## src/rtl/depkt_pkg.sv

```systemverilog
// Shared types, error codes and flit field helpers for the flit depacketizer.
package depkt_pkg;

  typedef enum logic [1:0] {
    FT_HEAD_TAIL = 2'b00,
    FT_HEAD      = 2'b01,
    FT_BODY      = 2'b10,
    FT_TAIL      = 2'b11
  } flit_type_e;

  localparam logic [1:0] ERR_NONE        = 2'b00;
  localparam logic [1:0] ERR_ORPHAN      = 2'b01;
  localparam logic [1:0] ERR_HEAD_IN_PKT = 2'b10;
  localparam logic [1:0] ERR_BAD_CNT     = 2'b11;

  function automatic int pay_w(int dw, int words);
    return dw * words;
  endfunction

  function automatic int hdr_w(int fw, int dw, int words);
    return fw - 2 - dw * words;
  endfunction

  function automatic int cnt_w(int words);
    return $clog2(words) + 1;
  endfunction

endpackage

```

## src/rtl/flit_word_shifter.sv

```systemverilog
// Holds one flit payload and emits its valid words in order
// over a valid/ready handshake.
module flit_word_shifter #(
  parameter int DATA_W = 16,
  parameter int WORDS  = 2,
  parameter int CNT_W  = 2
) (
  input  logic                    clk,
  input  logic                    reset,
  input  logic                    load,
  input  logic [WORDS*DATA_W-1:0] load_data,
  input  logic [CNT_W-1:0]        load_cnt,
  input  logic                    load_last,
  output logic                    free,
  output logic [DATA_W-1:0]       out_data,
  output logic                    out_last,
  output logic                    out_valid,
  input  logic                    out_ready
);

  logic [WORDS*DATA_W-1:0] data_q;
  logic [CNT_W-1:0]        idx_q;
  logic [CNT_W-1:0]        cnt_q;
  logic                    last_q;
  logic                    valid_q;
  logic                    at_end;

  assign at_end    = (idx_q == cnt_q - 1'b1);
  assign free      = !valid_q || (out_ready && at_end);
  assign out_valid = valid_q;
  assign out_data  = data_q[idx_q*DATA_W +: DATA_W];
  assign out_last  = valid_q && last_q && at_end;

  always_ff @(posedge clk or posedge reset) begin
    if (reset) begin
      data_q  <= '0;
      idx_q   <= '0;
      cnt_q   <= '0;
      last_q  <= 1'b0;
      valid_q <= 1'b0;
    end else if (load) begin
      data_q  <= load_data;
      idx_q   <= '0;
      cnt_q   <= load_cnt;
      last_q  <= load_last;
      valid_q <= 1'b1;
    end else if (valid_q && out_ready) begin
      if (at_end) valid_q <= 1'b0;
      else        idx_q   <= idx_q + 1'b1;
    end
  end

endmodule

```

## src/rtl/flit_depacketizer.sv

```systemverilog
// Receive-side flit depacketizer: framing check, header latch, word serialiser.
// Optional DEPKT_STATS_EN adds packet and error counters.
module flit_depacketizer
  import depkt_pkg::*;
#(
  parameter int FLIT_W = 48,
  parameter int DATA_W = 16,
  parameter int WORDS  = 2,
  localparam int HDR_W = hdr_w(FLIT_W, DATA_W, WORDS)
) (
  input  logic              clk,
  input  logic              reset,
  input  logic [FLIT_W-1:0] in_flit,
  input  logic              in_valid,
  output logic              in_ready,
  output logic [DATA_W-1:0] out_data,
  output logic [HDR_W-1:0]  out_hdr,
  output logic              out_last,
  output logic              out_valid,
  input  logic              out_ready,
  output logic              err_pulse,
  output logic [1:0]        err_code
`ifdef DEPKT_STATS_EN
  ,
  output logic [31:0]       pkt_count,
  output logic [15:0]       err_count
`endif
);

  localparam int PW = pay_w(DATA_W, WORDS);
  localparam int CW = cnt_w(WORDS);
  localparam logic [CW-1:0] MAX_CNT = CW'(WORDS);

  if (HDR_W < CW) begin : g_cfg_err
    $error("flit_depacketizer: header too narrow for count");
  end

  typedef enum logic {IDLE, IN_PKT} state_e;

  state_e           state_q, state_d;
  flit_type_e       ftype;
  logic [HDR_W-1:0] hdr_f;
  logic [CW-1:0]    raw_cnt;
  logic [CW-1:0]    load_cnt;
  logic             has_cnt;
  logic             bad_cnt;
  logic             accept;
  logic             drop;
  logic             hdr_ld;
  logic [1:0]       err_d;
  logic [HDR_W-1:0] hdr_q;

  assign ftype   = flit_type_e'(in_flit[FLIT_W-1 -: 2]);
  assign hdr_f   = in_flit[PW +: HDR_W];
  assign raw_cnt = hdr_f[CW-1:0];
  assign has_cnt = (ftype == FT_HEAD_TAIL) || (ftype == FT_TAIL);
  assign bad_cnt = has_cnt && (raw_cnt == '0 || raw_cnt > MAX_CNT);
  assign load_cnt = (has_cnt && !bad_cnt) ? raw_cnt : MAX_CNT;
  assign accept  = in_valid && in_ready;

  always_comb begin
    state_d = state_q;
    drop    = 1'b0;
    hdr_ld  = 1'b0;
    err_d   = ERR_NONE;
    if (accept) begin
      unique case (state_q)
        IDLE: begin
          unique case (ftype)
            FT_HEAD: begin
              state_d = IN_PKT;
              hdr_ld  = 1'b1;
            end
            FT_HEAD_TAIL: hdr_ld = 1'b1;
            default: begin
              drop  = 1'b1;
              err_d = ERR_ORPHAN;
            end
          endcase
        end
        IN_PKT: begin
          unique case (ftype)
            FT_BODY: state_d = IN_PKT;
            FT_TAIL: state_d = IDLE;
            FT_HEAD: begin
              hdr_ld = 1'b1;
              err_d  = ERR_HEAD_IN_PKT;
            end
            FT_HEAD_TAIL: begin
              state_d = IDLE;
              hdr_ld  = 1'b1;
              err_d   = ERR_HEAD_IN_PKT;
            end
          endcase
        end
      endcase
      // framing errors take priority over a bad count
      if (!drop && err_d == ERR_NONE && bad_cnt)
        err_d = ERR_BAD_CNT;
    end
  end

  always_ff @(posedge clk or posedge reset) begin
    if (reset) begin
      state_q   <= IDLE;
      hdr_q     <= '0;
      err_pulse <= 1'b0;
      err_code  <= ERR_NONE;
    end else begin
      state_q   <= state_d;
      err_pulse <= (err_d != ERR_NONE);
      if (hdr_ld) hdr_q <= hdr_f;
      if (err_d != ERR_NONE) err_code <= err_d;
    end
  end

  assign out_hdr = hdr_q;

  flit_word_shifter #(
    .DATA_W (DATA_W),
    .WORDS  (WORDS),
    .CNT_W  (CW)
  ) u_shifter (
    .clk       (clk),
    .reset     (reset),
    .load      (accept && !drop),
    .load_data (in_flit[PW-1:0]),
    .load_cnt  (load_cnt),
    .load_last (has_cnt),
    .free      (in_ready),
    .out_data  (out_data),
    .out_last  (out_last),
    .out_valid (out_valid),
    .out_ready (out_ready)
  );

`ifdef DEPKT_STATS_EN
  always_ff @(posedge clk or posedge reset) begin
    if (reset) begin
      pkt_count <= '0;
      err_count <= '0;
    end else begin
      if (out_valid && out_ready && out_last)
        pkt_count <= pkt_count + 1'b1;
      if (err_pulse && err_count != 16'hFFFF)
        err_count <= err_count + 1'b1;
    end
  end
`endif

endmodule

```

## config.mk

```make
export PLATFORM = asap7
export DESIGN_NAME = flit_depacketizer
export DESIGN_NICKNAME = d
export VERILOG_FILES = /design/src/rtl/depkt_pkg.sv /design/src/rtl/flit_word_shifter.sv /design/src/rtl/flit_depacketizer.sv
export SDC_FILE = /design/constraint.sdc
export NUM_CORES = 1
export LEC_CHECK = 0
export ABC_AREA = 1
export BUFFER_PORTS_ARGS = -buffer_cell BUFx2_ASAP7_75t_R
export CAP_MARGIN = 20
export CORE_AREA = 1.2 1.2 10.1 10.3
export CORNER = TC
export CTS_CLUSTER_SIZE = 16
export DETAILED_ROUTE_END_ITERATION = 8
export DIE_AREA = 0 0 11.3 11.5
export PLACE_DENSITY_LB_ADDON = 0.2
export SLEW_MARGIN = 5
export SYNTH_ARGS = -nofsm -noshare
export SYNTH_HDL_FRONTEND = slang
export SYNTH_HIERARCHICAL = 1
export SYNTH_MINIMUM_KEEP_SIZE = 0
export SYNTH_SLANG_ARGS = --single-unit
```

## constraint.sdc

```tcl
# times in ps, capacitances in fF
create_clock -name clk -period 380 [get_ports clk]
set_input_delay 57 -clock clk [delete_from_list [all_inputs] [get_ports clk]]
set_output_delay 57 -clock clk [all_outputs]
set_load 5 [all_outputs]
```

==> impl_metrics.env, run 1 <==
export IMPL_finish_utilization_pct=66.7
export IMPL_maxSlewViolCount=0
export IMPL_pwr_share_seq_pct=34.6
export IMPL_clock_skew_final_ps=5.82
export IMPL_unrepaired_setup_endpoints_after_global_routing="true"
export IMPL_cts_tree="built"
export IMPL_synth_seq_area_share_pct=50.9
export IMPL_ant_nets=0
export IMPL_setup_worst_path_class="register to register"
export IMPL_layout_worst_path_cycle_share_pct=95.8
export IMPL_worst_r2r_endpoint="u_shifter/idx_q[0]"
export IMPL_worstPathCellList="AND2x2, OAI21x1, NAND2x2, AO21x2, AND2x2, INVx1, NOR2x1, BUFx6f, AOI21x1, NAND2x1, AOI21x1"
export IMPL_placed_cells_incl_taps=481
export IMPL_p_int_mw=0.551
export IMPL_switching_power_mw=0.467
export IMPL_placed_area_sq_um=51.7
export IMPL_final_setup_fails=0
export IMPL_cp_required_ps=419
export IMPL_final_cell_count_no_fill=491
export IMPL_total_grt_overflow=0
export IMPL_reg2reg_from="u_shifter/idx_q[1]"
export IMPL_route_detailed_wl_per_inst_um=1.60
export IMPL_die_height_um=11.5
export IMPL_grtUsageTotal_pct=7.63
export IMPL_r2r_worst_path_cells=11
export IMPL_coreArea_sq_um=78.9
export IMPL_fmax_mhz=2750
export IMPL_ir_worst_vdd_uv=4990
export IMPL_r2r_slack_ps=16
export IMPL_cts_hold_buffers_added=0
export IMPL_nets=476
export IMPL_timing_final_hold_violations=0
export IMPL_critPathLaunchType="register"
export IMPL_ys_seq_elements=56
export IMPL_power_density_nw_per_um2=19300
export IMPL_max_slew_worst_pin_slew_ps=155
export IMPL_outcome="complete, no violations"
export IMPL_clock_tree_htree_level_count=2
export IMPL_max_cap_violations=0
export IMPL_antenna_diode_count=0
export IMPL_slowest_stage_cell_crit_path="DFFASRHQNx1"
export IMPL_worstSkewPairLatency_ps=59
export IMPL_route_vias_total=2888
export IMPL_grt_pass1_vias=2944
export IMPL_io_pins=88
export IMPL_cts_clk_slew_worst_paths_ps=50
export IMPL_area_growth_synth_to_final_pct=26.2
export IMPL_yosysWarnings=33
export IMPL_clock_root_buffer="BUFx2"
export IMPL_timing_critical_path_slowest_cell_delay_ps=86
export IMPL_wire_length_of_the_first_global_routing_pass_um=1310
export IMPL_nFillCells=448
export IMPL_layout_cell_area_non_filler_sq_um=52.6
export IMPL_post_route_min_period_ps=364
export IMPL_rows=33
export IMPL_die_w_um=11.3
export IMPL_detailedRoute_firstIterationViolations=70
export IMPL_cts_buffers_inserted=5
export IMPL_portion_of_total_power_attributed_to_combinational_logic_pct=57.5
export IMPL_drc_errors=0
export IMPL_drtPass1Iterations=2
export IMPL_setup_worst_path_end_class="register"
export IMPL_synth_cell_area_sq_um=41.7
export IMPL_relative_slew_margins_pct=51.5
export IMPL_clock_path_buffers=2
export IMPL_netlist_instances=282
export IMPL_synthesis_area_per_instance_sq_um=0.148
export IMPL_pin_count_of_the_biggest_net_entering_global_routing=35
export IMPL_p_clk_share_pct=7.9
export IMPL_timing_hold_worst_class="input pin to register"
export IMPL_drt_wl_total_um=788
export IMPL_floorplan_initialDensity_pct=52.9
export IMPL_critPathArrivalTime_ps=403
export IMPL_setup_worst_path_end="u_shifter/idx_q[0]"
export IMPL_clock_sinks=56
export IMPL_total_leakage_power_nw=32.3
export IMPL_dp_hpwl_um=612
export IMPL_power_switching_share_pct=45.8
export IMPL_viasPerCell=5.88
export IMPL_die_outline_area_sq_um=130
export IMPL_timing_critical_path_fanout_max=23
export IMPL_worstSetupStartpoint="u_shifter/idx_q[1]"
export IMPL_yosysUniqueCellTypes=25
export IMPL_drive_above_1_share_pct=30.1
export IMPL_port_buffers=87
export IMPL_gp_congestion=0.537
## logic make-up (layout without fill, tap and decap cells)
group	Yosys count	after routing	synth area share [%]
other	2	56	0.210
xor gates and xnor gates	8	8	3.07
buffers and inverters	49	138	7.13
AOI/OAI and AO/OA	96	96	22.3
and+or+nand+nor	71	71	16.4
DFF	56	56	50.9
## power by group through the flow
stage	Clock [mW]	Sequential (mW)	Combinational, mW
after floorplan	0	0.354	0.471
after detailed placement	0	0.361	0.583
after global placement	0	0.359	0.578
after global routing	0.0863	0.358	0.616
after CTS	0.0824	0.354	0.585
final	0.0801	0.352	0.586
## cells in the mapped netlist
library cell  number  area, sq um
AND3x1            16         1.40
NOR2x1            39         3.41
NAND3x2            1        0.292
NAND2x2            3        0.437
XNOR2x2            3        0.481
DFFASRHQNx1       56         21.2
NAND2x1            6        0.525
AOI21x1           22         2.57
INVx2              3        0.175
TIEHIx1            2       0.0875
XOR2x2             5        0.802
AO21x2             1        0.102
AO21x1            65         5.69
OAI21x1            7        0.816
BUFx2              7        0.510
INVx3              1       0.0729
BUFx6f             2        0.292
AOI22x1            1        0.146
INVx4              1       0.0875
INVx1             28         1.22
AND2x2             3        0.262
NOR2x2             1        0.146
AND3x4             1        0.204
NOR3x1             1        0.160
BUFx3              7        0.612
## worst min-delay path by stage
stage	start	endpoint	slack, ps	cells past startpoint
finish	in_flit[7]	u_shifter/data_q[7]	7	2
global route	in_flit[7]	u_shifter/data_q[7]	0.8	2
CTS	in_flit[7]	u_shifter/data_q[7]	5	2
detailed placement	err_code[1]	err_code[1]	58	1
global placement	err_code[0]	err_code[0]	57	1
floorplan	err_code[1]	err_code[1]	55	1
## metal layers
layer	wire length [um]	vias up	global-route usage, %
M2	259	1512	15.6
M5	39	0	2.48
M4	100	45	4.09
M3	388	194	15.4
M1	-	1137	-
M6	0	0	0
M7	0	-	0
## state kept, by name (all words and copies together) (netlist names)
register / flops
u_shifter/data_q: 32
out_hdr: 14
err_code: 2
u_shifter/cnt_q: 2
u_shifter/idx_q: 2
err_pulse: 1
state_q: 1
u_shifter/last_q: 1
u_shifter/out_valid: 1
## final cells by class
type | instances | area [sq um] | area share (%)
Clock inverter | 2 | 0.175 | 0.332
Sequential cell | 56 | 21.2 | 40.3
Tie cell | 56 | 2.45 | 4.65
Clock buffer | 6 | 0.539 | 1.02
Inverter | 33 | 1.56 | 2.96
Timing Repair Buffer | 97 | 7.33 | 13.9
Tap cell | 66 | 1.92 | 3.66
Multi-Input combinational cell | 175 | 17.4 | 33.1
## placed cells by master, fill, tap and decap left out, drive strengths merged
| cell type | count |
|---|---|
| BUF | 103 |
| AO21 | 66 |
| DFFASRHQN | 56 |
| TIEHI | 56 |
| NOR2 | 40 |
| INV | 35 |
| AOI21 | 22 |
| AND3 | 17 |
| NAND2 | 9 |
| OAI21 | 7 |
| XOR2 | 5 |
| AND2 | 3 |
| XNOR2 | 3 |
| AOI22 | 1 |
| NOR3 | 1 |
| NAND3 | 1 |
## worst max-delay path: cells and delay by family, from the launching register on
kind                   cells  cell delay [ps]
buffers and inverters      2               52
AND/OR/NAND/NOR            5              112
AO/OA/AOI/OAI              4               89
flip-flops                 1               86
## metrics by stage
stage	worst slack, ps	setup TNS (ps)	hold slack, ps	total power, mW
2_1_floorplan	6.94	0	54.8	0.824
3_3_place_gp	17.9	0	57.1	0.937
3_5_place_dp	12.0	0	57.7	0.944
4_1_cts	3.54	0	5.06	1.02
5_1_grt	-0.450	-0.450	0.805	1.06
6_report	15.9	0	7.16	1.02
## timing repair
item	in CTS	in global routing
endpoints found under the setup margin	0	17
gates resized for setup	0	4
setup buffers	0	2
Note: power is estimated with default switching activity, not from simulation.
==> run 2, diff against run 1 <==
- CORE_AREA: 1.2 1.2 10.1 10.3 -> 1.2 1.2 9.2 11.4
- DIE_AREA: 0 0 11.3 11.5 -> 0 0 10.4 12.6
==> run 2 against run 1 <==
Effect of this change:
- via count grew 3.4%
- register-to-register slack gained 4 ps
- global-route usage is essentially flat
- critical endpoint is now u_shifter/data_q[10]
- highest routed layer unchanged
==> impl_metrics.env, run 2 (same netlist as run 1, synthesis figures left out) <==
export IMPL_outcome="complete, no violations"
export IMPL_topRoutingLayerUsed="M5"
export IMPL_grt_pass1_vias=2904
export IMPL_setup_worst_path_class="register to register"
export IMPL_total_leakage_power_nw=33.3
export IMPL_layout_worst_path_cycle_share_pct=94.7
export IMPL_total_grt_overflow=0
export IMPL_route_vias_total=2986
export IMPL_ir_worst_vdd_uv=4350
export IMPL_clock_tree_htree_level_count=2
export IMPL_timing_critical_path_slowest_cell_delay_ps=87
export IMPL_power_density_nw_per_um2=18900
export IMPL_fmax_mhz=2780
export IMPL_layout_common_cells="BUFx2, AO21x1, DFFASRHQNx1, TIEHIx1, NOR2x1"
export IMPL_drc_errors=0
export IMPL_wire_length_of_the_first_global_routing_pass_um=1330
export IMPL_timing_hold_ws_ps=2.97
export IMPL_cp_common_cell="AND2x2"
export IMPL_drive_above_1_share_pct=32.4
export IMPL_timing_critical_path_max_delay_family="simple AND/OR/NAND/NOR gates"
export IMPL_critPathLaunchType="register"
export IMPL_mostFrequentLayoutCell="BUFx2"
export IMPL_drt_wl_total_um=784
export IMPL_path_buf_inv=2
export IMPL_worstPathCellList="AND2x2, OAI21x1, NAND2x2, AO21x2, AND2x2, INVx1, NOR2x2, BUFx6f, NOR2x1, AO21x1"
export IMPL_die_outline_area_sq_um=131
export IMPL_clock_skew_final_ps=8.23
export IMPL_clock_sinks=56
export IMPL_pwr_share_seq_pct=34.4
export IMPL_wl_m2_um=279
export IMPL_die_w_um=10.4
export IMPL_placed_area_sq_um=51.9
export IMPL_cts_buffers_inserted=5
export IMPL_route_detailed_wl_per_inst_um=1.53
export IMPL_drtPass1Iterations=3
export IMPL_io_pins=88
export IMPL_maxSlewViolCount=0
export IMPL_setup_worst_path_end_class="register"
export IMPL_fin_setup_tns_ps=0
export IMPL_largest_register="u_shifter/data_q"
export IMPL_nets=489
export IMPL_switching_power_mw=0.473
export IMPL_worstSkewPairLatency_ps=63
export IMPL_nFillCells=439
export IMPL_timing_critical_path_fanout_max=34
export IMPL_coreArea_sq_um=79.3
export IMPL_ant_nets=0
export IMPL_max_slew_worst_pin_slew_ps=148
export IMPL_p_clk_share_pct=7.7
export IMPL_viasPerCell=5.83
export IMPL_antenna_diode_count=0
export IMPL_gp_congestion=0.541
export IMPL_floorplan_initialDensity_pct=52.6
export IMPL_layout_cell_area_non_filler_sq_um=54.1
export IMPL_cts_clk_slew_worst_paths_ps=54
export IMPL_dp_hpwl_um=604
export IMPL_cp_required_ps=426
export IMPL_pin_count_of_the_biggest_net_entering_global_routing=39
export IMPL_max_cap_violations=0
export IMPL_slowest_stage_cell_crit_path="DFFASRHQNx1"
export IMPL_cts_tree="built"
export IMPL_grtUsageTotal_pct=7.61
export IMPL_p_int_mw=0.548
export IMPL_portion_of_total_power_attributed_to_combinational_logic_pct=57.9
export IMPL_clock_root_buffer="BUFx2"
export IMPL_detailedRoute_firstIterationViolations=38
export IMPL_final_setup_fails=0
export IMPL_m3_routed_wl_um=372
export IMPL_largest_reg_flops=32
export IMPL_unrepaired_setup_endpoints_after_global_routing="false"
export IMPL_relative_slew_margins_pct=53.7
export IMPL_power_switching_share_pct=46.3
export IMPL_area_growth_synth_to_final_pct=29.7
export IMPL_die_height_um=12.6
export IMPL_timing_hold_worst_class="input pin to register"
export IMPL_timing_final_hold_violations=0
export IMPL_m4RoutedLength_um=91
export IMPL_rows=37
export IMPL_port_buffers=87
export IMPL_clock_path_buffers=2
export IMPL_post_route_min_period_ps=360
export IMPL_critPathArrivalTime_ps=406
## run 2: changes by cell type in the layout (fill, tap and decap cells not counted)
cell / before / now
NOR2x1: 39 / 38
INVx5: 1 / 0
BUFx8: 1 / 0
BUFx2: 92 / 105
CKINVDCx5p33: 0 / 1
NOR2x2: 1 / 2
INVx3: 2 / 1
INVx4: 1 / 2
INVx6: 0 / 1
BUFx10: 0 / 1
BUFx6f: 2 / 1
## run 2: routing by layer
metal | track usage (%) | up-vias
M1 | - | 1163
M2 | 16.2 | 1593
M3 | 14.6 | 190
M4 | 3.92 | 40
M5 | 2.81 | 0
M6 | 0 | 0
M7 | 0 | -
## run 2: through the flow
stage | setup slack, ps | power (mW) | instances | util [%]
detailed placement | 10.8 | 0.943 | 488 | 65.5
global placement | 14.5 | 0.937 | 488 | 65.5
floorplan | 6.94 | 0.824 | 336 | -
finish | 20.0 | 1.02 | 512 | 68.2
CTS | 2.14 | 1.02 | 496 | 66.6
global route | 1.43 | 1.06 | 512 | 68.2
## run 2: power groups by stage
| stage | Clock, mW | Sequential [mW] | Combinational [mW] |
|---|---|---|---|
| 5_1_grt | 0.0856 | 0.358 | 0.621 |
| 4_1_cts | 0.0809 | 0.352 | 0.586 |
| 6_report | 0.0785 | 0.351 | 0.591 |
| 2_1_floorplan | 0 | 0.354 | 0.471 |
| 3_5_place_dp | 0 | 0.359 | 0.583 |
| 3_3_place_gp | 0 | 0.358 | 0.579 |
## run 2: worst paths after layout
| check | depth (start not counted) | to | slack [ps] | from |
|---|---|---|---|---|
| max in group asynchronous | 3 | u_shifter/data_q[15] | 318 | reset |
| hold / removal | 2 | u_shifter/data_q[25] | 3 | in_flit[25] |
| hold reg to reg | 1 | err_code[0] | 54 | err_code[0] |
| setup / recovery | 10 | u_shifter/data_q[10] | 20 | u_shifter/idx_q[1] |
| setup reg to reg | 10 | u_shifter/data_q[10] | 20 | u_shifter/idx_q[1] |
| min in group asynchronous | 2 | out_hdr[9] | 21 | reset |
## run 2: layout make-up
class	count	area (sq um)	share of cell area (%)
clock buffer	5	0.365	0.673
sequential	56	21.2	39.2
inverter	33	1.56	2.88
tap	74	2.16	3.99
multi-input combinational	175	17.5	32.3
timing repair buffer	110	8.34	15.4
clock inverter	3	0.525	0.970
tie	56	2.45	4.53
## run 2: timing repair
| item | in CTS | in global routing |
|---|---|---|
| endpoints found under the setup margin | 0 | 34 |
| setup buffers | 0 | 3 |
| hold buffers | 0 | 13 |
| endpoints found under the hold margin | 0 | 13 |
| resized for setup | 0 | 2 |
